## config.mk

```make
export PLATFORM = ihp-sg13g2
export DESIGN_NAME = e603_tcm_burst_split
export DESIGN_NICKNAME = d
export VERILOG_FILES = /design/src/rtl/e603_tcm_burst_split.sv
export SDC_FILE = /design/constraint.sdc
export NUM_CORES = 1
export LEC_CHECK = 0
export BUFFER_PORTS_ARGS = -buffer_cell sg13g2_buf_2
export CORE_MARGIN = 20
export CORE_UTILIZATION = 51
export CTS_BUF_LIST = sg13g2_buf_4 sg13g2_buf_8
export DETAILED_ROUTE_END_ITERATION = 12
export GPL_TIMING_DRIVEN = 0
export PLACE_DENSITY = 0.84
export SYNTH_ARGS = -nofsm -noshare
export SYNTH_HDL_FRONTEND = slang
export SYNTH_SLANG_ARGS = --single-unit
```

## constraint.sdc

```tcl
create_clock -name clk -period 1.9 [get_ports clk]
set_input_delay 0.095 -clock clk [delete_from_list [all_inputs] [get_ports clk]]
set_output_delay 0.095 -clock clk [all_outputs]
set_load 0.02 [all_outputs]
```

## src/rtl/e603_tcm_burst_split.sv

```systemverilog
// Splits upstream ICB read bursts into single-beat SRAM-controller commands.
// Single-beat commands pass straight through; responses are forwarded unbuffered.
module e603_tcm_burst_split #(
    parameter int AW    = 32,
    parameter int DW    = 32,
    parameter int MW    = 4,
    parameter int USR_W = 3,
    parameter int LEN_W = 3
) (
    input  logic               clk,
    input  logic               rst_n,
    input  logic               icb_cmd_valid,
    output logic               icb_cmd_ready,
    input  logic               icb_cmd_read,
    input  logic [AW-1:0]      icb_cmd_addr,
    input  logic [DW-1:0]      icb_cmd_wdata,
    input  logic [MW-1:0]      icb_cmd_wmask,
    input  logic [1:0]         icb_cmd_size,
    input  logic [LEN_W-1:0]   icb_cmd_len,
    input  logic               icb_cmd_wrap,
    input  logic [USR_W-1:0]   icb_cmd_usr,
    output logic               icb_rsp_valid,
    input  logic               icb_rsp_ready,
    output logic [DW-1:0]      icb_rsp_rdata,
    output logic               icb_rsp_err,
    output logic               icb_rsp_last,
    output logic [USR_W-1:0]   icb_rsp_usr,
    output logic               uop_cmd_valid,
    input  logic               uop_cmd_ready,
    output logic               uop_cmd_read,
    output logic [AW-1:0]      uop_cmd_addr,
    output logic [DW-1:0]      uop_cmd_wdata,
    output logic [MW-1:0]      uop_cmd_wmask,
    output logic [1:0]         uop_cmd_size,
    output logic [USR_W+1:0]   uop_cmd_usr,
    input  logic               uop_rsp_valid,
    output logic               uop_rsp_ready,
    input  logic [DW-1:0]      uop_rsp_rdata,
    input  logic               uop_rsp_err,
    input  logic [USR_W+1:0]   uop_rsp_usr,
    output logic               split_active
);

    typedef enum logic [0:0] {
        ST_IDLE  = 1'b0,
        ST_BURST = 1'b1
    } state_t;

    localparam logic [AW-1:0]    ADDR_ONE = {{(AW-1){1'b0}}, 1'b1};
    localparam logic [LEN_W-1:0] LEN_ZERO = {LEN_W{1'b0}};
    localparam logic [LEN_W-1:0] LEN_ONE  = {{(LEN_W-1){1'b0}}, 1'b1};
    localparam logic [1:0]       MAX_SIZE = 2'($clog2(MW));

    state_t             r_state;
    logic [AW-1:0]      r_addr;
    logic [1:0]         r_size;
    logic [LEN_W-1:0]   r_len;
    logic               r_wrap;
    logic [USR_W-1:0]   r_usr;
    logic [LEN_W-1:0]   r_cnt;

    logic               w_err_idle;
    logic               w_last_idle;
    logic               w_start_burst;

    // Wrap only applies when the beat count is a power of two; otherwise increment.
    function automatic logic [AW-1:0] next_addr(
        input logic [AW-1:0]    addr,
        input logic [1:0]       size,
        input logic [LEN_W-1:0] len,
        input logic             wrap
    );
        logic [LEN_W:0]  beats;
        logic [AW-1:0]   inc;
        logic [AW-1:0]   win_mask;
        beats    = {1'b0, len} + {{LEN_W{1'b0}}, 1'b1};
        inc      = addr + (ADDR_ONE << size);
        win_mask = ({{(AW-LEN_W-1){1'b0}}, beats} << size) - ADDR_ONE;
        if (wrap && ((beats & (beats - {{LEN_W{1'b0}}, 1'b1})) == {(LEN_W+1){1'b0}})) begin
            next_addr = (addr & ~win_mask) | (inc & win_mask);
        end else begin
            next_addr = inc;
        end
    endfunction

    // Command-side decode and output mux for the current state.
    always_comb begin
        w_err_idle    = ((!icb_cmd_read) && (icb_cmd_len != LEN_ZERO)) || (icb_cmd_size > MAX_SIZE);
        w_last_idle   = (icb_cmd_len == LEN_ZERO) || (!icb_cmd_read);
        w_start_burst = icb_cmd_valid && uop_cmd_ready && icb_cmd_read && (icb_cmd_len != LEN_ZERO);
        icb_cmd_ready = 1'b0;
        uop_cmd_valid = 1'b0;
        uop_cmd_read  = 1'b0;
        uop_cmd_addr  = {AW{1'b0}};
        uop_cmd_wdata = {DW{1'b0}};
        uop_cmd_wmask = {MW{1'b0}};
        uop_cmd_size  = 2'b00;
        uop_cmd_usr   = {(USR_W+2){1'b0}};
        case (r_state)
            ST_IDLE: begin
                icb_cmd_ready = uop_cmd_ready;
                uop_cmd_valid = icb_cmd_valid;
                uop_cmd_read  = icb_cmd_read;
                uop_cmd_addr  = icb_cmd_addr;
                uop_cmd_wdata = icb_cmd_wdata;
                uop_cmd_wmask = icb_cmd_wmask;
                uop_cmd_size  = icb_cmd_size;
                uop_cmd_usr   = {w_err_idle, w_last_idle, icb_cmd_usr};
            end
            ST_BURST: begin
                uop_cmd_valid = 1'b1;
                uop_cmd_read  = 1'b1;
                uop_cmd_addr  = r_addr;
                uop_cmd_size  = r_size;
                uop_cmd_usr   = {(r_size > MAX_SIZE), (r_cnt == r_len), r_usr};
            end
            default: begin
                icb_cmd_ready = 1'b0;
                uop_cmd_valid = 1'b0;
            end
        endcase
    end

    // Response pass-through; err/last ride along in the downstream tag.
    always_comb begin
        icb_rsp_valid = uop_rsp_valid;
        uop_rsp_ready = icb_rsp_ready;
        icb_rsp_rdata = uop_rsp_rdata;
        icb_rsp_err   = uop_rsp_err | uop_rsp_usr[USR_W+1];
        icb_rsp_last  = uop_rsp_usr[USR_W];
        icb_rsp_usr   = uop_rsp_usr[USR_W-1:0];
        split_active  = (r_state == ST_BURST) | icb_cmd_valid | uop_rsp_valid;
    end

    // Burst sequencer: beat 0 leaves from IDLE, remaining beats from the latched context.
    always_ff @(posedge clk or negedge rst_n) begin
        if (!rst_n) begin
            r_state <= ST_IDLE;
            r_addr  <= {AW{1'b0}};
            r_size  <= 2'b00;
            r_len   <= LEN_ZERO;
            r_wrap  <= 1'b0;
            r_usr   <= {USR_W{1'b0}};
            r_cnt   <= LEN_ZERO;
        end else begin
            case (r_state)
                ST_IDLE: begin
                    if (w_start_burst) begin
                        r_state <= ST_BURST;
                        r_addr  <= next_addr(icb_cmd_addr, icb_cmd_size, icb_cmd_len, icb_cmd_wrap);
                        r_size  <= icb_cmd_size;
                        r_len   <= icb_cmd_len;
                        r_wrap  <= icb_cmd_wrap;
                        r_usr   <= icb_cmd_usr;
                        r_cnt   <= LEN_ONE;
                    end else begin
                        r_state <= ST_IDLE;
                    end
                end
                ST_BURST: begin
                    if (uop_cmd_ready) begin
                        r_addr <= next_addr(r_addr, r_size, r_len, r_wrap);
                        if (r_cnt == r_len) begin
                            r_state <= ST_IDLE;
                            r_cnt   <= LEN_ZERO;
                        end else begin
                            r_cnt   <= r_cnt + LEN_ONE;
                        end
                    end else begin
                        r_state <= ST_BURST;
                    end
                end
                default: begin
                    r_state <= ST_IDLE;
                    r_cnt   <= LEN_ZERO;
                end
            endcase
        end
    end

endmodule

```

## ihp-sg13g2_excerpts/config.mk

```make
# From ihp-sg13g2/config.mk (excerpt)
# The design's config.mk overrides what is set with ?=.
export DONT_USE_CELLS += \
sg13g2_lgcp_1 \
sg13g2_sighold \
sg13g2_slgcp_1 \
sg13g2_dfrbp_2
export MIN_ROUTING_LAYER    ?= Metal2
export MAX_ROUTING_LAYER    ?= Metal5
```

## ihp-sg13g2_excerpts/tech.lef

```lef
# From ihp-sg13g2/lef/sg13g2_tech.lef (excerpt)
LAYER Metal2
  TYPE ROUTING ;
  DIRECTION VERTICAL ;
  PITCH 0.48 ;
  WIDTH 0.20 ;
END Metal2
LAYER Metal3
  TYPE ROUTING ;
  DIRECTION HORIZONTAL ;
  PITCH 0.42 ;
  WIDTH 0.20 ;
END Metal3
LAYER Metal4
  TYPE ROUTING ;
  DIRECTION VERTICAL ;
  PITCH 0.48 ;
  WIDTH 0.20 ;
END Metal4
LAYER Metal5
  TYPE ROUTING ;
  DIRECTION HORIZONTAL ;
  PITCH 0.42 ;
  WIDTH 0.20 ;
END Metal5
# From ihp-sg13g2/lef/sg13g2_stdcell.lef (excerpt)
SITE CoreSite
  CLASS CORE ;
  SIZE 0.48 BY 3.78 ;
END CoreSite
```

## ihp-sg13g2_excerpts/setRC.tcl

```tcl
# From ihp-sg13g2/setRC.tcl (excerpt)
# kohm/um and pF/um, for estimates until the routed wires are extracted.
set_layer_rc -layer Metal2 -resistance 2.53519E-03 -capacitance 1.69121E-04
set_layer_rc -layer Metal3 -resistance 1.54329E-03 -capacitance 1.82832E-04
set_layer_rc -layer Metal4 -resistance 6.31424E-04 -capacitance 1.66454E-04
set_layer_rc -layer Metal5 -resistance 6.84051E-04 -capacitance 8.57431E-05
set_wire_rc -signal -resistance 2.07259E-03 -capacitance 1.73072E-04
set_wire_rc -clock -resistance 2.48603E-03 -capacitance 1.44812E-04
```

## ihp-sg13g2_excerpts/cells.lib

```liberty
/* Excerpt of the cell library that the flow read, with its values unchanged. Cells: for some kinds
   of gate, the type with the most instances after synthesis of the first run. Some cells of the
   worst setup path after layout of the first run are included. Some of that path's arcs have their
   delay table, with only the index points near the path's slews and loads. Of an arc's conditions,
   only those that set its delay on the path are kept. Everything else is left out. */
/* ihp-sg13g2/lib/sg13g2_stdcell_typ_1p20V_25C.lib */
library (sg13g2_stdcell_typ_1p20V_25C) {
  delay_model : table_lookup;
  capacitive_load_unit (1,pf);
  leakage_power_unit : "1pW";
  time_unit : "1ns";
  voltage_unit : "1V";
  nom_temperature : 25;
  nom_voltage : 1.2;
  operating_conditions (sg13g2_stdcell_typ_1p20V_25C) {
    process : 1;
    temperature : 25;
    voltage : 1.2;
  }
  lu_table_template (TIMING_DELAY_7x7ds1) {
    variable_1 : input_net_transition;
    variable_2 : total_output_net_capacitance;
  }
  cell (sg13g2_a221oi_1) {
    area : 14.5152;
    pin (Y) {
      direction : "output";
      function : "!((A1*A2)+(B1*B2)+C1)";
      max_capacitance : 0.3;
      timing () {
        related_pin : "B1";
        timing_sense : negative_unate;
        timing_type : combinational;
        when : "(A1 * !A2 * B2 * !C1)";
        cell_rise (TIMING_DELAY_7x7ds1) {
          index_1 ("0.0186, 0.0966");
          index_2 ("0.001, 0.0234");
          values ( \
            "0.0954356, 0.296232", \
            "0.122105, 0.32595" \
          );
        }
      }
    }
    pin (A1) {
      direction : "input";
      capacitance : 0.00296655;
      rise_capacitance : 0.00294125;
      fall_capacitance : 0.00299185;
    }
    pin (A2) {
      direction : "input";
      capacitance : 0.00300247;
      rise_capacitance : 0.00305076;
      fall_capacitance : 0.00295419;
    }
    pin (B1) {
      direction : "input";
      capacitance : 0.00292453;
      rise_capacitance : 0.00291621;
      fall_capacitance : 0.00293285;
    }
    pin (B2) {
      direction : "input";
      capacitance : 0.00302059;
      rise_capacitance : 0.00308525;
      fall_capacitance : 0.00295594;
    }
    pin (C1) {
      direction : "input";
      capacitance : 0.0028559;
      rise_capacitance : 0.00293337;
      fall_capacitance : 0.00277843;
    }
  }
  cell (sg13g2_and3_2) {
    area : 12.7008;
    pin (X) {
      direction : "output";
      function : "(A*B*C)";
      max_capacitance : 0.6;
      timing () {
        related_pin : "B";
        timing_sense : positive_unate;
        timing_type : combinational;
        cell_rise (TIMING_DELAY_7x7ds1) {
          index_1 ("0.174, 0.3294, 0.6408, 1.263");
          index_2 ("0.001, 0.0468");
          values ( \
            "0.179479, 0.270298", \
            "0.220003, 0.314374", \
            "0.280307, 0.381701", \
            "0.364509, 0.480918" \
          );
        }
      }
    }
    pin (A) {
      direction : "input";
      capacitance : 0.00255446;
      rise_capacitance : 0.00255073;
      fall_capacitance : 0.00255819;
    }
    pin (B) {
      direction : "input";
      capacitance : 0.00252396;
      rise_capacitance : 0.00257083;
      fall_capacitance : 0.00247709;
    }
    pin (C) {
      direction : "input";
      capacitance : 0.00252784;
      rise_capacitance : 0.00258596;
      fall_capacitance : 0.00246972;
    }
  }
  cell (sg13g2_buf_1) {
    area : 7.2576;
    cell_leakage_power : 110.317;
    pin (X) {
      direction : "output";
      function : "A";
      max_capacitance : 0.3;
      timing () {
        related_pin : "A";
        timing_sense : positive_unate;
        timing_type : combinational;
        cell_rise (TIMING_DELAY_7x7ds1) {
          index_1 ("0.0186, 0.0966");
          index_2 ("0.039, 0.0648, 0.108");
          values ( \
            "0.158891, 0.230819, 0.350969", \
            "0.192875, 0.26469, 0.385024" \
          );
        }
      }
    }
    pin (A) {
      direction : "input";
      capacitance : 0.00226339;
      rise_capacitance : 0.00229273;
      fall_capacitance : 0.00223405;
    }
  }
  cell (sg13g2_buf_8) {
    area : 23.5872;
    pin (X) {
      direction : "output";
      function : "A";
      max_capacitance : 2.4;
      timing () {
        related_pin : "A";
        timing_sense : positive_unate;
        timing_type : combinational;
        cell_rise (TIMING_DELAY_7x7ds1) {
          index_1 ("0.0186, 0.0966");
          index_2 ("0.001, 0.1872, 0.312");
          values ( \
            "0.0558704, 0.128711, 0.172578", \
            "0.0936785, 0.167695, 0.211413" \
          );
        }
      }
    }
    pin (A) {
      direction : "input";
      capacitance : 0.00856578;
      rise_capacitance : 0.00870885;
      fall_capacitance : 0.00842272;
    }
  }
  cell (sg13g2_nand2_1) {
    area : 7.2576;
    cell_leakage_power : 81.2456;
    pin (Y) {
      direction : "output";
      function : "!(A*B)";
      max_capacitance : 0.3;
    }
    pin (A) {
      direction : "input";
      capacitance : 0.00288593;
      rise_capacitance : 0.00292764;
      fall_capacitance : 0.00284422;
    }
    pin (B) {
      direction : "input";
      capacitance : 0.00297812;
      rise_capacitance : 0.00309603;
      fall_capacitance : 0.0028602;
    }
  }
  cell (sg13g2_nand3_1) {
    area : 9.072;
    pin (Y) {
      direction : "output";
      function : "!(A*B*C)";
      max_capacitance : 0.3;
      timing () {
        related_pin : "B";
        timing_sense : negative_unate;
        timing_type : combinational;
        cell_fall (TIMING_DELAY_7x7ds1) {
          index_1 ("0.174, 0.3294");
          index_2 ("0.001, 0.0234, 0.039");
          values ( \
            "0.0964369, 0.254611, 0.349713", \
            "0.119542, 0.308527, 0.411013" \
          );
        }
      }
    }
    pin (A) {
      direction : "input";
      capacitance : 0.00287977;
      rise_capacitance : 0.00291574;
      fall_capacitance : 0.0028438;
    }
    pin (B) {
      direction : "input";
      capacitance : 0.00300949;
      rise_capacitance : 0.00311491;
      fall_capacitance : 0.00290407;
    }
    pin (C) {
      direction : "input";
      capacitance : 0.00297917;
      rise_capacitance : 0.00310025;
      fall_capacitance : 0.00285809;
    }
  }
  cell (sg13g2_o21ai_1) {
    area : 9.072;
    cell_leakage_power : 126.64;
    pin (Y) {
      direction : "output";
      function : "!((A1+A2)*B1)";
      max_capacitance : 0.3;
      timing () {
        related_pin : "A2";
        timing_sense : negative_unate;
        timing_type : combinational;
        cell_fall (TIMING_DELAY_7x7ds1) {
          index_1 ("0.0966, 0.174");
          index_2 ("0.001, 0.0234");
          values ( \
            "0.0625656, 0.168741", \
            "0.0752713, 0.197652" \
          );
        }
      }
    }
    pin (A1) {
      direction : "input";
      capacitance : 0.00337155;
      rise_capacitance : 0.00346418;
      fall_capacitance : 0.00327892;
    }
    pin (A2) {
      direction : "input";
      capacitance : 0.0033406;
      rise_capacitance : 0.00352754;
      fall_capacitance : 0.00315366;
    }
    pin (B1) {
      direction : "input";
      capacitance : 0.00320963;
      rise_capacitance : 0.00329962;
      fall_capacitance : 0.00311964;
    }
  }
  cell (sg13g2_xor2_1) {
    area : 14.5152;
    pin (X) {
      direction : "output";
      function : "(A^B)";
      max_capacitance : 0.3;
      timing () {
        related_pin : "B";
        timing_sense : positive_unate;
        timing_type : combinational;
        when : "!A";
        cell_fall (TIMING_DELAY_7x7ds1) {
          index_1 ("0.0966, 0.174");
          index_2 ("0.001, 0.0234");
          values ( \
            "0.112178, 0.174534", \
            "0.133433, 0.197358" \
          );
        }
      }
    }
    pin (A) {
      direction : "input";
      capacitance : 0.00574527;
      rise_capacitance : 0.00581365;
      fall_capacitance : 0.00567688;
    }
    pin (B) {
      direction : "input";
      capacitance : 0.00513561;
      rise_capacitance : 0.00521677;
      fall_capacitance : 0.00505445;
    }
  }
}
```

Word level (Yosys, flattened, before mapping). Cells that the tools add are included.

Muxes and demuxes: 21. $add $sub $neg: 9. Bitwise logic cells: 14. Equal/unequal tests: 3. Shift-type cells: 4. Reductions and logical operators: 15. $lt $le $gt $ge: 2.

Operators with widths (count): 32-bit 2-to-1 mux (5); 32-bit AND (4); 32-bit one-hot mux with 2 select lines (2); 32-bit adder (2); 32-bit NOT (2); 32-bit OR (2); 1-bit by 2-bit left shift with 32-bit output (first input constant) (2); 4-bit by 2-bit left shift with 32-bit output (2); 32-bit by 1-bit subtractor with 32-bit output (second input constant) (2); 5-bit one-hot mux with 2 select lines (1); 3-bit 2-to-1 mux (3); 3-bit by 1-bit adder with 4-bit output (second input constant) (2); 4-bit AND (2); 4-bit logical NOT (2); 4-bit by 1-bit subtractor with 4-bit output (second input constant) (2); 1-bit logical AND (6); 1-bit one-hot mux with 2 select lines (3); 3-bit one-hot mux with 2 select lines (1); 2-bit greater-than comparator (second input constant) (2); 1-bit 2-to-1 mux (4); 4-bit 2-to-1 mux (1); 2-bit inequality test (second input constant) (2); 2-bit one-hot mux with 2 select lines (1); 2-bit AND reduction (2); 8 further kinds (11).

Input port bits: 122. Logic and storage cells: 75. Register bits: 45.

Depth between registers and ports, before layout. Gate-level depths: netlist of the first run.

Word-level depth: 9. Depth in mapped cells: 10.

Worst setup path after synthesis of the first run. Ideal clock, no wire load.

Path kind: reg-to-reg. Start: reg r_addr[13]. End: reg r_addr[31]. Arrival: 1298 ps. Data required time: 1761 ps. Cell stages (with the launch flop): 9. Path slack: 463 ps. Setup time: 139 ps. Cells stage by stage: dfrbpq_1 -> buf_16 -> nand3_1 -> buf_4 -> nor4_2 -> and4_1 -> nand4_1 -> mux2_1 -> a221oi_1.

Word-level cells in the longest chain between the ends: 6.

RTL lines: start: declaration (RTL line 55) `logic [AW-1:0] r_addr;`; start signal: assignment (RTL line 139) `r_addr <= {AW{1'b0}};`; start signal: assignment (RTL line 150) `r_addr <= next_addr(icb_cmd_addr, icb_cmd_size, icb_cmd_len, icb_cmd_wrap);`; start signal: assignment (RTL line 162) `r_addr <= next_addr(r_addr, r_size, r_len, r_wrap);`; 32-bit adder * (RTL line 77) `inc = addr + (ADDR_ONE << size);`; 32-bit AND (RTL line 80) `next_addr = (addr & ~win_mask) | (inc & win_mask);`; 32-bit OR (RTL line 80); 32-bit 2-to-1 mux * (RTL line 79) `if (wrap && ((beats & (beats - {{LEN_W{1'b0}}, 1'b1})) == {(LEN_W+1){1'b0}})) begin`; 32-bit 2-to-1 mux * (RTL line 161) `if (uop_cmd_ready) begin`; 32-bit one-hot mux with 2 select lines * (RTL line 146) `case (r_state)`.

Mark *: on every way between the ends. The rest lies on a longest branch, timed or not. The select of a mux whose other input is x is not followed. A chain may end at the register's enable or synchronous reset.

Final worst setup path of the first run.
Start: in icb_cmd_size[1]. End: reg r_addr[16].

Word-level cells in the longest chain between the ends: 8.

RTL lines: start: declaration (RTL line 18) `input logic [1:0] icb_cmd_size,`; 4-bit by 2-bit left shift with 32-bit output (RTL line 78) `win_mask = ({{(AW-LEN_W-1){1'b0}}, beats} << size) - ADDR_ONE;`; 32-bit by 1-bit subtractor with 32-bit output (RTL line 78); 32-bit NOT (RTL line 80); 32-bit AND (RTL line 80); 32-bit OR (RTL line 80); 32-bit 2-to-1 mux * (RTL line 79); 32-bit 2-to-1 mux * (RTL line 148) `if (w_start_burst) begin`; 32-bit one-hot mux with 2 select lines * (RTL line 146).

Marked as above.

The excerpt's cells in the synthesized netlist of the first run.
Cells by type: buf_1 (count 74, area 537.1 µm²); o21ai_1 (count 54, area 489.9 µm²); nand2_1 (count 51, area 370.1 µm²); nand3_1 (count 35, area 317.5 µm²); a221oi_1 (count 29, area 420.9 µm²); xor2_1 (count 15, area 217.7 µm²); and3_2 (count 5, area 63.5 µm²); buf_8 (count 4, area 94.3 µm²); other types (25) (count 386, area 5867.5 µm²); total (count 653, area 8378.7 µm²).

Cell delays on the worst setup path of the routed design of the first run. Extracted parasitics: loads include the wires, and delays are computed at the effective capacitance, not at the whole load.

Path kind: input-to-reg. Input arrival: 0.0950 ns.

Arc by arc: buf_8 (pins A->X, edges rise->rise, wire delay to the input 0.0001 ns, slew at the input 0.0002 ns, load 0.0116 pF, cell delay 0.0511 ns, output arrival 0.1462 ns); buf_1 (pins A->X, edges rise->rise, wire delay to the input 0.0000 ns, slew at the input 0.0184 ns, load 0.0402 pF, cell delay 0.1619 ns, output arrival 0.3082 ns); o21ai_1 (pins A2->Y, edges rise->fall, wire delay to the input 0.0005 ns, slew at the input 0.1689 ns, load 0.0103 pF, cell delay 0.1247 ns, output arrival 0.4333 ns); a221oi_1 (pins A2->Y, edges fall->rise, wire delay to the input 0.0001 ns, slew at the input 0.0845 ns, load 0.0296 pF, cell delay 0.3996 ns, output arrival 0.8331 ns); and3_2 (pins B->X, edges rise->rise, wire delay to the input 0.0008 ns, slew at the input 0.4208 ns, load 0.0274 pF, cell delay 0.2930 ns, output arrival 1.1268 ns); buf_8 (pins A->X, edges rise->rise, wire delay to the input 0.0006 ns, slew at the input 0.0873 ns, load 0.0215 pF, cell delay 0.0972 ns, output arrival 1.2246 ns); buf_1 (pins A->X, edges rise->rise, wire delay to the input 0.0001 ns, slew at the input 0.0270 ns, load 0.0606 pF, cell delay 0.2217 ns, output arrival 1.4465 ns); nand3_1 (pins B->Y, edges rise->fall, wire delay to the input 0.0012 ns, slew at the input 0.2507 ns, load 0.0101 pF, cell delay 0.1783 ns, output arrival 1.6260 ns); xor2_1 (pins B->X, edges fall->fall, wire delay to the input 0.0000 ns, slew at the input 0.1289 ns, load 0.0068 pF, cell delay 0.1373 ns, output arrival 1.7633 ns); a221oi_1 (pins B1->Y, edges fall->rise, wire delay to the input 0.0001 ns, slew at the input 0.0748 ns, load 0.0046 pF, cell delay 0.1468 ns, output arrival 1.9102 ns).

Arrival: 1.9102 ns. Data required time: 1.9838 ns. Path slack: 0.0736 ns.

==> key figures, run 1 <==
Outcome
  • Run status: finished, final reports clean

Pwr
  • Combinational power share: 0.581
  • Peak VDD IR: 13100 µV
  • Seq pwr share: 0.351
  • Tot Pwr: 6.05 mW
  • Clk network pwr share: 0.068
  • Leak: 393 nW
  • Switch share: 0.415
  • Sw power: 2.51 mW
  • Pwr/cell area: 566 nW/µm²
  • Pint: 3.54 mW

Clock network
  • CTS Hold Bufs: 0
  • H-tree Lvls: 3
  • Worst-case clock buffer depth: 2
  • Clk slew on worst S/H paths: 0.05 ns
  • Clk root buf: buf_4
  • Cts bufs inserted: 9
  • Clock sink count: 45
  • Clk Latency, worst-skew pair: 0.24 ns
  • TritonCTS clock tree: done

Routing
  • Antenna viol nets, final: 0
  • Drt pass-1 iters: 5
  • DR WL Metal3: 12.3 mm
  • Highest Signal Layer: Metal5
  • # DRC: 0
  • Metal4 WL post-DR: 2.52 mm
  • DR iter-0 viols: 519
  • Via count: 6006
  • WL per Instance: 31.4 µm
  • Post-Route WL: 28.7 mm
  • Vias/cell: 6.59
  • Wl on Metal2: 13.7 mm

Critical path
  • CP required: 1.98 ns
  • CP Data Arrival Time: 1.91 ns
  • Crit start category: primary input
  • Element type at the critical path end: register
  • CP Class: primary input to register
  • FF-to-FF path depth: 13
  • Max Fanout on Critical Path: 8
  • Reg-to-Reg End: r_addr[16]
  • Critical R2R Launch: r_size[1]
  • R2R Setup Slk: 0.07 ns

GRT
  • Vias in the first global route: 5612
  • Initial antenna violation count: 0
  • GRT overflow: 0
  • All-Layer GR Usage: 0.131
  • First-pass GRT wire length: 41.4 mm
  • Largest net degree at the start of global routing: 9

Synth
  • Dominant cell by count in the synthesized netlist: buf_1
  • Main synth FF type: dfrbpq_1
  • Top area cells in the synthesized netlist: dfrbpq_1, mux2_1, buf_1
  • Yosys reg bits: 45
  • Warnings from Yosys: 1
  • Yosys cell types: 33
  • Top cell type's share of synthesized area: 0.263
  • XOR/XNOR Fraction of Synth Area: 0.0468
  • Simple-gate share of the synthesized area: 0.317
  • Top cell type by total area after synthesis: dfrbpq_1
  • Syn Inst Count: 653
  • Largest family of logic cells by synthesized area: simple AND/OR/NAND/NOR gates
  • Mapped Area: 8380 µm²
  • Seq/Total Area, Yosys: 0.263
  • Synthesized area per cell: 12.8 µm²
  • Mux share of post-synthesis cell area: 0.0931
  • Syn_nets: 775
  • Synth cell count leaders: buf_1, o21ai_1, nand2_1, dfrbpq_1
  • Compound-Gate Fraction of Synth Area: 0.155

Timing
  • Final min period: 1.83 ns
  • Final setup TNS: 0 ns
  • Setup Skew: 0.00627 ns
  • Setup violators final: 0
  • Slew @ Worst Pin: 0.421 ns
  • Pins over their fanout limit: 0
  • Max Fclk: 0.548 GHz
  • Fin. max-slew vios: 0
  • Unrepaired setup endpoints after global routing: false
  • Hold_ws: 0.0230 ns
  • Final period util: 0.961
  • Final Hold Violating Endpoints: 0
  • Final setup margin: 0.0736 ns
  • Slew headroom: 0.832

Placed design
  • Port Buffers: 198
  • DP HPWL: 23.9 mm
  • Worst slack, placed: -0.162 ns
  • Routability Congestion: 0.671
  • Dpl cell area: 10500 µm²

Die
  • Core box area: 15900 µm²
  • DIE AREA: 28300 µm²
  • Row cnt: 33
  • Initial Util: 0.526
  • Die Ht: 168 µm
  • I/O pins: 240
  • Die width: 168 µm
  • Tap Cells: 0

Min path
  • Hold endpoint: r_size[1]
  • Hold_sp: icb_cmd_size[1]
  • Worst hold path type: primary input to register
  • Worst hold path depth: 3

Cells and area
  • Fraction of layout cells with a size suffix above 1: 0.264
  • Area growth syn-to-layout: 27.6%
  • Final net count: 1033
  • Fin area: 10700 µm²
  • Fillers: 827
  • N_diodes: 0

Run
  • Max-Cap Viols: 0
-- kinds of logic after synthesis --
kind of cell | Yosys count
AO/OA/AOI/OAI | 121
XOR/XNOR | 27
buffers and inverters | 133
flip-flops | 45
multiplexers | 43
AND/OR/NAND/NOR | 284
-- worst max-delay path by stage --
stage,from,to,slack (ns)
floorplan,r_addr[13],r_addr[31],0.46
global placement,r_addr[3],r_addr[22],0.24
detailed placement,r_addr[3],r_addr[16],-0.16
CTS,r_size[1],r_addr[16],0.03
global route,r_addr[13],r_addr[31],0.003
finish,icb_cmd_size[1],r_addr[16],0.07
-- power by group through the flow --
stage	registers [mW]	logic, mW	clock network, mW
6_report	2.12	3.51	0.408
5_1_grt	2.16	3.77	0.444
4_1_cts	2.12	3.47	0.413
3_5_place_dp	2.13	3.46	0
3_3_place_gp	2.11	3.21	0
2_1_floorplan	2.05	2.23	0
-- per-stage QoR --
step | instances | utilization
2_1_floorplan | 653 | -
3_3_place_gp | 851 | 0.639
3_5_place_dp | 896 | 0.659
4_1_cts | 909 | 0.669
5_1_grt | 912 | 0.671
6_report | 912 | 0.671
-- final cells by class --
| class | count | area (µm²) | area share |
|---|---|---|---|
| clock buffers | 9 | 131 | 0.0122 |
| plain buffers | 96 | 849 | 0.0794 |
| repair buffers | 247 | 2160 | 0.202 |
| multi-input cells | 475 | 5120 | 0.479 |
| flip-flops and latches | 45 | 2200 | 0.206 |
| clock inverters | 3 | 16.3 | 0.00153 |
| inverters | 37 | 203 | 0.0190 |
-- placed cells by master (no fill, tap or decap), types with 6 or more instances in the layout --
cell type / netlist / routed
and4_1: 12 / 12
a21o_1: 9 / 9
mux2_1: 43 / 43
inv_1: 36 / 39
nand4_1: 26 / 26
o21ai_1: 54 / 54
xor2_1: 15 / 15
or2_1: 9 / 9
nand3_1: 35 / 35
buf_1: 74 / 119
a221oi_1: 29 / 29
buf_2: 14 / 215
nor2b_1: 43 / 43
a22oi_1: 6 / 6
a21oi_1: 23 / 23
buf_4: 3 / 13
nor4_1: 7 / 7
nand2_1: 51 / 51
xnor2_1: 12 / 12
nor3_1: 12 / 12
and3_1: 9 / 9
dfrbpq_1: 45 / 45
and2_1: 14 / 14
nand2b_1: 12 / 12
nor2_1: 38 / 38
-- flip-flops by register name, indices dropped and copies added (netlist names) --
name,flops
r_len,3
r_wrap,1
r_size,2
r_addr,32
r_state,1
r_cnt,3
r_usr,3
-- layer usage --
layer,GRT usage,up-vias
Metal5,0,-
Metal4,0.00935,19
Metal3,0.201,417
Metal2,0.333,2772
Metal1,-,2798
-- worst max-delay path, cell delays in order --
cell	delay, ns
buf_8	0.05
buf_1	0.16
o21ai_1	0.12
a221oi_1	0.40
and3_2	0.29
buf_8	0.10
buf_1	0.22
nand3_1	0.18
xor2_1	0.14
a221oi_1	0.15
-- timing repair --
action | 4_1_cts | 5_1_grt
resized for setup | 2 | 3
setup buffers | 1 | 3
endpoints found under the setup margin | 7 | 12
pin swaps | 1 | 1
Power figures use the tool's default switching activity.
==> inputs of run 2 (changes only) <==
==> constraint.sdc (replaced) <==
create_clock -name clk -period 1.9 [get_ports clk]
set_input_delay 0.285 -clock clk [delete_from_list [all_inputs] [get_ports clk]]
set_output_delay 0.285 -clock clk [all_outputs]
set_load 0.02 [all_outputs]
==> key figures, run 2 (same netlist as run 1, synthesis figures left out) <==
Clock network
  • Cts bufs inserted: 9
  • Worst-case clock buffer depth: 2
  • Clk Latency, worst-skew pair: 0.24 ns
  • TritonCTS clock tree: done
  • CTS Hold Bufs: 0
  • H-tree Lvls: 3
  • Clk slew on worst S/H paths: 0.05 ns
  • Clock sink count: 45
  • Clk root buf: buf_4

Cells and area
  • Reg with most FFs: r_addr
  • Area growth syn-to-layout: 28.0%
  • Final core occ: 0.673
  • Fillers: 835
  • Most frequent cells in the layout: buf_2, buf_1, o21ai_1
  • Most common cell after layout, fill and taps aside: buf_2
  • Fraction of layout cells with a size suffix above 1: 0.277
  • Max FFs per register: 32
  • Final non-filler cell total: 912
  • Register area: 2200 µm²
  • N_diodes: 0
  • Multi-input combinational cell area: 5130 µm²
  • Final net count: 1033

Placed design
  • Port Buffers: 198
  • Worst slack, placed: -0.293 ns
  • Dpl cells: 896
  • DP HPWL: 23.9 mm
  • Routability Congestion: 0.671

GRT
  • First-pass GRT wire length: 41.5 mm
  • GRT overflow: 0
  • Initial antenna violation count: 0
  • Largest net degree at the start of global routing: 9
  • All-Layer GR Usage: 0.132
  • Vias in the first global route: 5627

Timing
  • Fin. max-slew vios: 0
  • Final period util: 0.973
  • Setup violators final: 0
  • Final min period: 1.85 ns
  • Slew @ Worst Pin: 0.344 ns
  • Setup Skew: 0.00579 ns
  • Slew headroom: 0.863
  • Max Fclk: 0.541 GHz
  • Unrepaired setup endpoints after global routing: true
  • Final Hold Violating Endpoints: 0
  • Pins over their fanout limit: 0
  • Final setup margin: 0.0510 ns

Critical path
  • Crit start category: register
  • Element type at the critical path end: register
  • CP required: 2.00 ns
  • R2R Setup Slk: 0.05 ns
  • CP Data Arrival Time: 1.95 ns
  • Crit path largest cell delay: 0.27 ns
  • FF-to-FF path depth: 9
  • Critical Path Sink: r_addr[31]
  • CP startpoint: r_addr[13]
  • Critical R2R Launch: r_addr[13]
  • CP Class: register to register
  • Slowest CP cell: nor4_2
  • Reg-to-Reg End: r_addr[31]
  • CP Cell Sequence: buf_16 > buf_1 > nand3_1 > buf_4 > nor4_2 > and4_1 > nand4_1 > mux2_1 > a221oi_1
  • Max Fanout on Critical Path: 8

Pwr
  • Pwr/cell area: 567 nW/µm²
  • Peak VDD IR: 13400 µV
  • Tot Pwr: 6.08 mW
  • Leak: 390 nW

Routing
  • Post-Route WL: 28.7 mm
  • # DRC: 0
  • Antenna viol nets, final: 0
  • Drt pass-1 iters: 5
  • DR iter-0 viols: 499
  • WL per Instance: 31.4 µm
  • Vias/cell: 6.61
  • Via count: 6025

Outcome
  • Run status: finished, final reports clean

Die
  • Tap Cells: 0
  • Core box area: 15900 µm²
  • Die width: 168 µm
  • Row cnt: 33
  • Initial Util: 0.526
  • Die Ht: 168 µm
  • DIE AREA: 28300 µm²
  • I/O pins: 240

Min path
  • Worst hold path type: primary input to register
  • Hold_sp: icb_cmd_size[1]

Run
  • Max-Cap Viols: 0
run 2: layout make-up:
| cell class | instances | area share |
|---|---|---|
| plain buffers | 96 | 0.0794 |
| inverters | 37 | 0.0190 |
| clock buffers | 9 | 0.0122 |
| flip-flops and latches | 45 | 0.206 |
| repair buffers | 247 | 0.204 |
| clock inverters | 3 | 0.00152 |
| multi-input cells | 475 | 0.479 |
run 2: layer usage:
layer   routed length (µm)  global-route usage
Metal4                2610             0.00854
Metal2               13600               0.334
Metal3               12300               0.201
Metal5                 161                   0
run 2: critical path: cells and delay by family, from the launching register on:
kind            cells  cell delay (ns)
simple gates        4             0.83
flops               1             0.22
mux                 1             0.18
buf+inv             3             0.35
compound gates      1             0.14
run 2: worst min-delay path by stage:
stage | slack, ns | to | cells past startpoint
after floorplan | 0.29 | r_cnt[2] | 2
after global placement | 0.30 | r_size[0] | 2
after detailed placement | 0.30 | r_size[0] | 2
after CTS | 0.20 | r_size[1] | 3
after global routing | 0.21 | r_size[1] | 3
final | 0.21 | r_size[1] | 3
run 2: through the flow:
step	hold WS, ns	TNS [ns]	instance area (µm²)
6_report	0.211	0	10700
5_1_grt	0.205	-0.0759	10700
4_1_cts	0.201	0	10700
3_5_place_dp	0.304	-5.12	10500
3_3_place_gp	0.303	0	10200
2_1_floorplan	0.288	0	8380
run 2: power breakdown:
part / switching (mW) / internal, mW / total, mW
Combinational: 2.04 / 1.51 / 3.54
Clock: 0.232 / 0.179 / 0.412
Sequential: 0.253 / 1.87 / 2.12
Total: 2.52 / 3.56 / 6.08
run 2: repair_timing:
action / 4_1_cts / 5_1_grt
endpoints found under the hold margin: 0 / 0
setup endpoints to repair: 24 / 51
resized for setup: 6 / 11
pin swaps: 2 / 1
setup buffers: 4 / 0
==> inputs of run 3 (changes only) <==
ABC_AREA = 1   (was unset)
CORE_UTILIZATION = 50   (was 51)
PLACE_DENSITY = 0.88   (was 0.84)
==> key figures, run 3 <==
Synth
  • Synthesized area per cell: 11.1 µm²
  • Syn Inst Count: 717
  • Synth cell count leaders: nand2_1, o21ai_1, inv_1, buf_1, a21oi_1
  • Yosys reg bits: 45
  • Seq/Total Area, Yosys: 0.277
  • Syn_nets: 839
  • Top cell type by total area after synthesis: dfrbpq_1
  • Top area cells in the synthesized netlist: dfrbpq_1, o21ai_1, nand2_1
  • Warnings from Yosys: 1
  • Yosys cell types: 32
  • Top cell type's share of synthesized area: 0.277
  • Mapped Area: 7950 µm²
  • Main synth FF type: dfrbpq_1

Die
  • Row cnt: 32
  • Die width: 166 µm
  • I/O pins: 240
  • DIE AREA: 27600 µm²
  • Die Ht: 166 µm
  • Initial Util: 0.522
  • Tap Cells: 0
  • Core box area: 15200 µm²

Clock network
  • H-tree Lvls: 3
  • Clk root buf: buf_4
  • Clock sink count: 45
  • TritonCTS clock tree: done
  • Worst-case clock buffer depth: 2
  • Clk slew on worst S/H paths: 0.05 ns
  • CTS Hold Bufs: 0
  • Clk Latency, worst-skew pair: 0.24 ns
  • Cts bufs inserted: 9

Routing
  • Via count: 5844
  • Wl on Metal2: 13.2 mm
  • WL per Instance: 25.7 µm
  • # DRC: 0
  • Metal4 WL post-DR: 1.87 mm
  • Drt pass-1 iters: 5
  • DR WL Metal3: 11.0 mm
  • Antenna viol nets, final: 0
  • Vias/cell: 5.76
  • Highest Signal Layer: Metal5
  • DR iter-0 viols: 420
  • Post-Route WL: 26.1 mm

Critical path
  • Crit path max-delay family: simple AND/OR/NAND/NOR gates
  • CP Class: register to register
  • FF-to-FF path depth: 18
  • Buffers & Inverters on Critical Path: 4
  • Slowest CP cell: dfrbpq_2
  • CP Data Arrival Time: 2.34 ns
  • Cell repeated most along the worst path: nand2_2
  • Max Fanout on Critical Path: 6
  • Reg-to-Reg End: r_addr[28]
  • CP required: 2.02 ns
  • Element type at the critical path end: register
  • CP Cell Sequence: buf_8 > nand2_2 > xnor2_1 > nand3_1 > nand2_2 > nand4_1 > nor3_2 > nand4_1 > nor3_2 > nand4_1 > buf_2 > nor3_2 > buf_1 > nand2_2 > nand2_2 > inv_2 > o21ai_1 > nand2_1
  • Crit start category: register
  • Critical R2R Launch: r_size[1]
  • Crit path largest cell delay: 0.21 ns
  • R2R Setup Slk: -0.32 ns

GRT
  • All-Layer GR Usage: 0.119
  • GRT overflow: 0
  • Vias in the first global route: 5601
  • Initial antenna violation count: 0
  • First-pass GRT wire length: 37.8 mm
  • Largest net degree at the start of global routing: 9

Outcome
  • Failing checks: setup timing
  • Run status: complete, but fails checks

Cells and area
  • Final core occ: 0.712
  • Most frequent cells in the layout: buf_2, buf_1, o21ai_1
  • Final net count: 1136
  • Most common cell after layout, fill and taps aside: buf_2
  • Area growth syn-to-layout: 36.2%
  • Reg with most FFs: r_addr
  • Fraction of layout cells with a size suffix above 1: 0.297
  • Fin area: 10800 µm²
  • Max FFs per register: 32
  • N_diodes: 0

Run
  • Max-Cap Viols: 0

Placed design
  • Routability Congestion: 0.593
  • Worst slack, placed: -1.02 ns
  • Port Buffers: 201
  • DP HPWL: 20.7 mm
  • Dpl cell area: 10100 µm²

Timing
  • Max Fclk: 0.450 GHz
  • Final period util: 1.17
  • Slew @ Worst Pin: 0.280 ns
  • Final Hold Violating Endpoints: 0
  • Final setup margin: -0.320 ns
  • Final min period: 2.22 ns
  • Slew headroom: 0.888
  • Setup violators final: 13
  • Fin. max-slew vios: 0
  • Unrepaired setup endpoints after global routing: true
  • Setup Skew: 0.00865 ns
  • Pins over their fanout limit: 0

Min path
  • Worst hold path type: primary input to register
  • Hold endpoint: r_usr[1]
  • Worst hold path depth: 3
  • Hold_sp: icb_cmd_usr[1]

Pwr
  • Leak: 339 nW
  • Pwr/cell area: 529 nW/µm²
  • Peak VDD IR: 9890 µV
[run 3: changes by cell type in the layout (fill, tap and decap cells not counted), sizes merged, moves of 27 or more]
cell	change
nand2	+65
o21ai	+55
mux2	-42
a21oi	+36
a221oi	-27
inv	+70
[run 3: final cells by class]
class	instances	area [µm²]
clock inverters	3	16.3
plain buffers	69	595
fillers	807	4390
inverters	107	613
flip-flops and latches	45	2210
clock buffers	9	131
repair buffers	287	2590
multi-input cells	495	4670
[run 3: repair_timing]
action / in CTS / in global routing
pin swaps: 19 / 34
resized for setup: 34 / 40
endpoints found under the setup margin: 82 / 74
setup buffers: 38 / 29
[run 3: worst max-delay path by stage]
stage | cells past startpoint | endpoint | startpoint
after floorplan | 17 | r_addr[31] | icb_cmd_size[1]
after global placement | 18 | r_addr[31] | icb_cmd_size[0]
after detailed placement | 17 | r_addr[30] | icb_cmd_size[1]
after CTS | 17 | r_addr[31] | r_size[1]
after global routing | 18 | r_addr[28] | r_size[1]
final | 18 | r_addr[28] | r_size[1]
[run 3: power by group]
group          switching [mW]  internal (mW)
clock network           0.229          0.179
logic                    1.92           1.25
registers               0.266           1.88
total                    2.42           3.31
[run 3: worst register-to-register path: stages, from the launching register on]
cell	delay [ns]
dfrbpq_2	0.21
buf_8	0.08
nand2_2	0.06
xnor2_1	0.10
nand3_1	0.12
nand2_2	0.07
nand4_1	0.18
nor3_2	0.13
nand4_1	0.16
nor3_2	0.14
nand4_1	0.11
buf_2	0.12
nor3_2	0.17
buf_1	0.15
nand2_2	0.08
nand2_2	0.05
inv_2	0.03
o21ai_1	0.09
nand2_1	0.06
[run 3: kinds of logic after synthesis]
family / share of synthesized area
xor gates and xnor gates: 0.0548
muxes: 0.00228
AOI/OAI and AO/OA: 0.220
and+or+nand+nor: 0.295
DFF: 0.277
buffers and inverters: 0.151
[run 3: layer usage]
metal	vias up	global-route usage
Metal5	-	0
Metal1	2903	-
Metal3	279	0.186
Metal2	2656	0.295
Metal4	6	0.0101
[run 3: through the flow]
step           TNS, ns  power, mW  instances  hold slack (ns)
2_1_floorplan    -2.88       4.01        717            0.268
6_report         -2.56       5.73       1015            0.252
3_5_place_dp    -12.36       5.10        956            0.290
4_1_cts          -2.51       5.62        998            0.243
5_1_grt          -4.87       6.06       1015            0.239
3_3_place_gp    -10.24       4.96        918            0.283
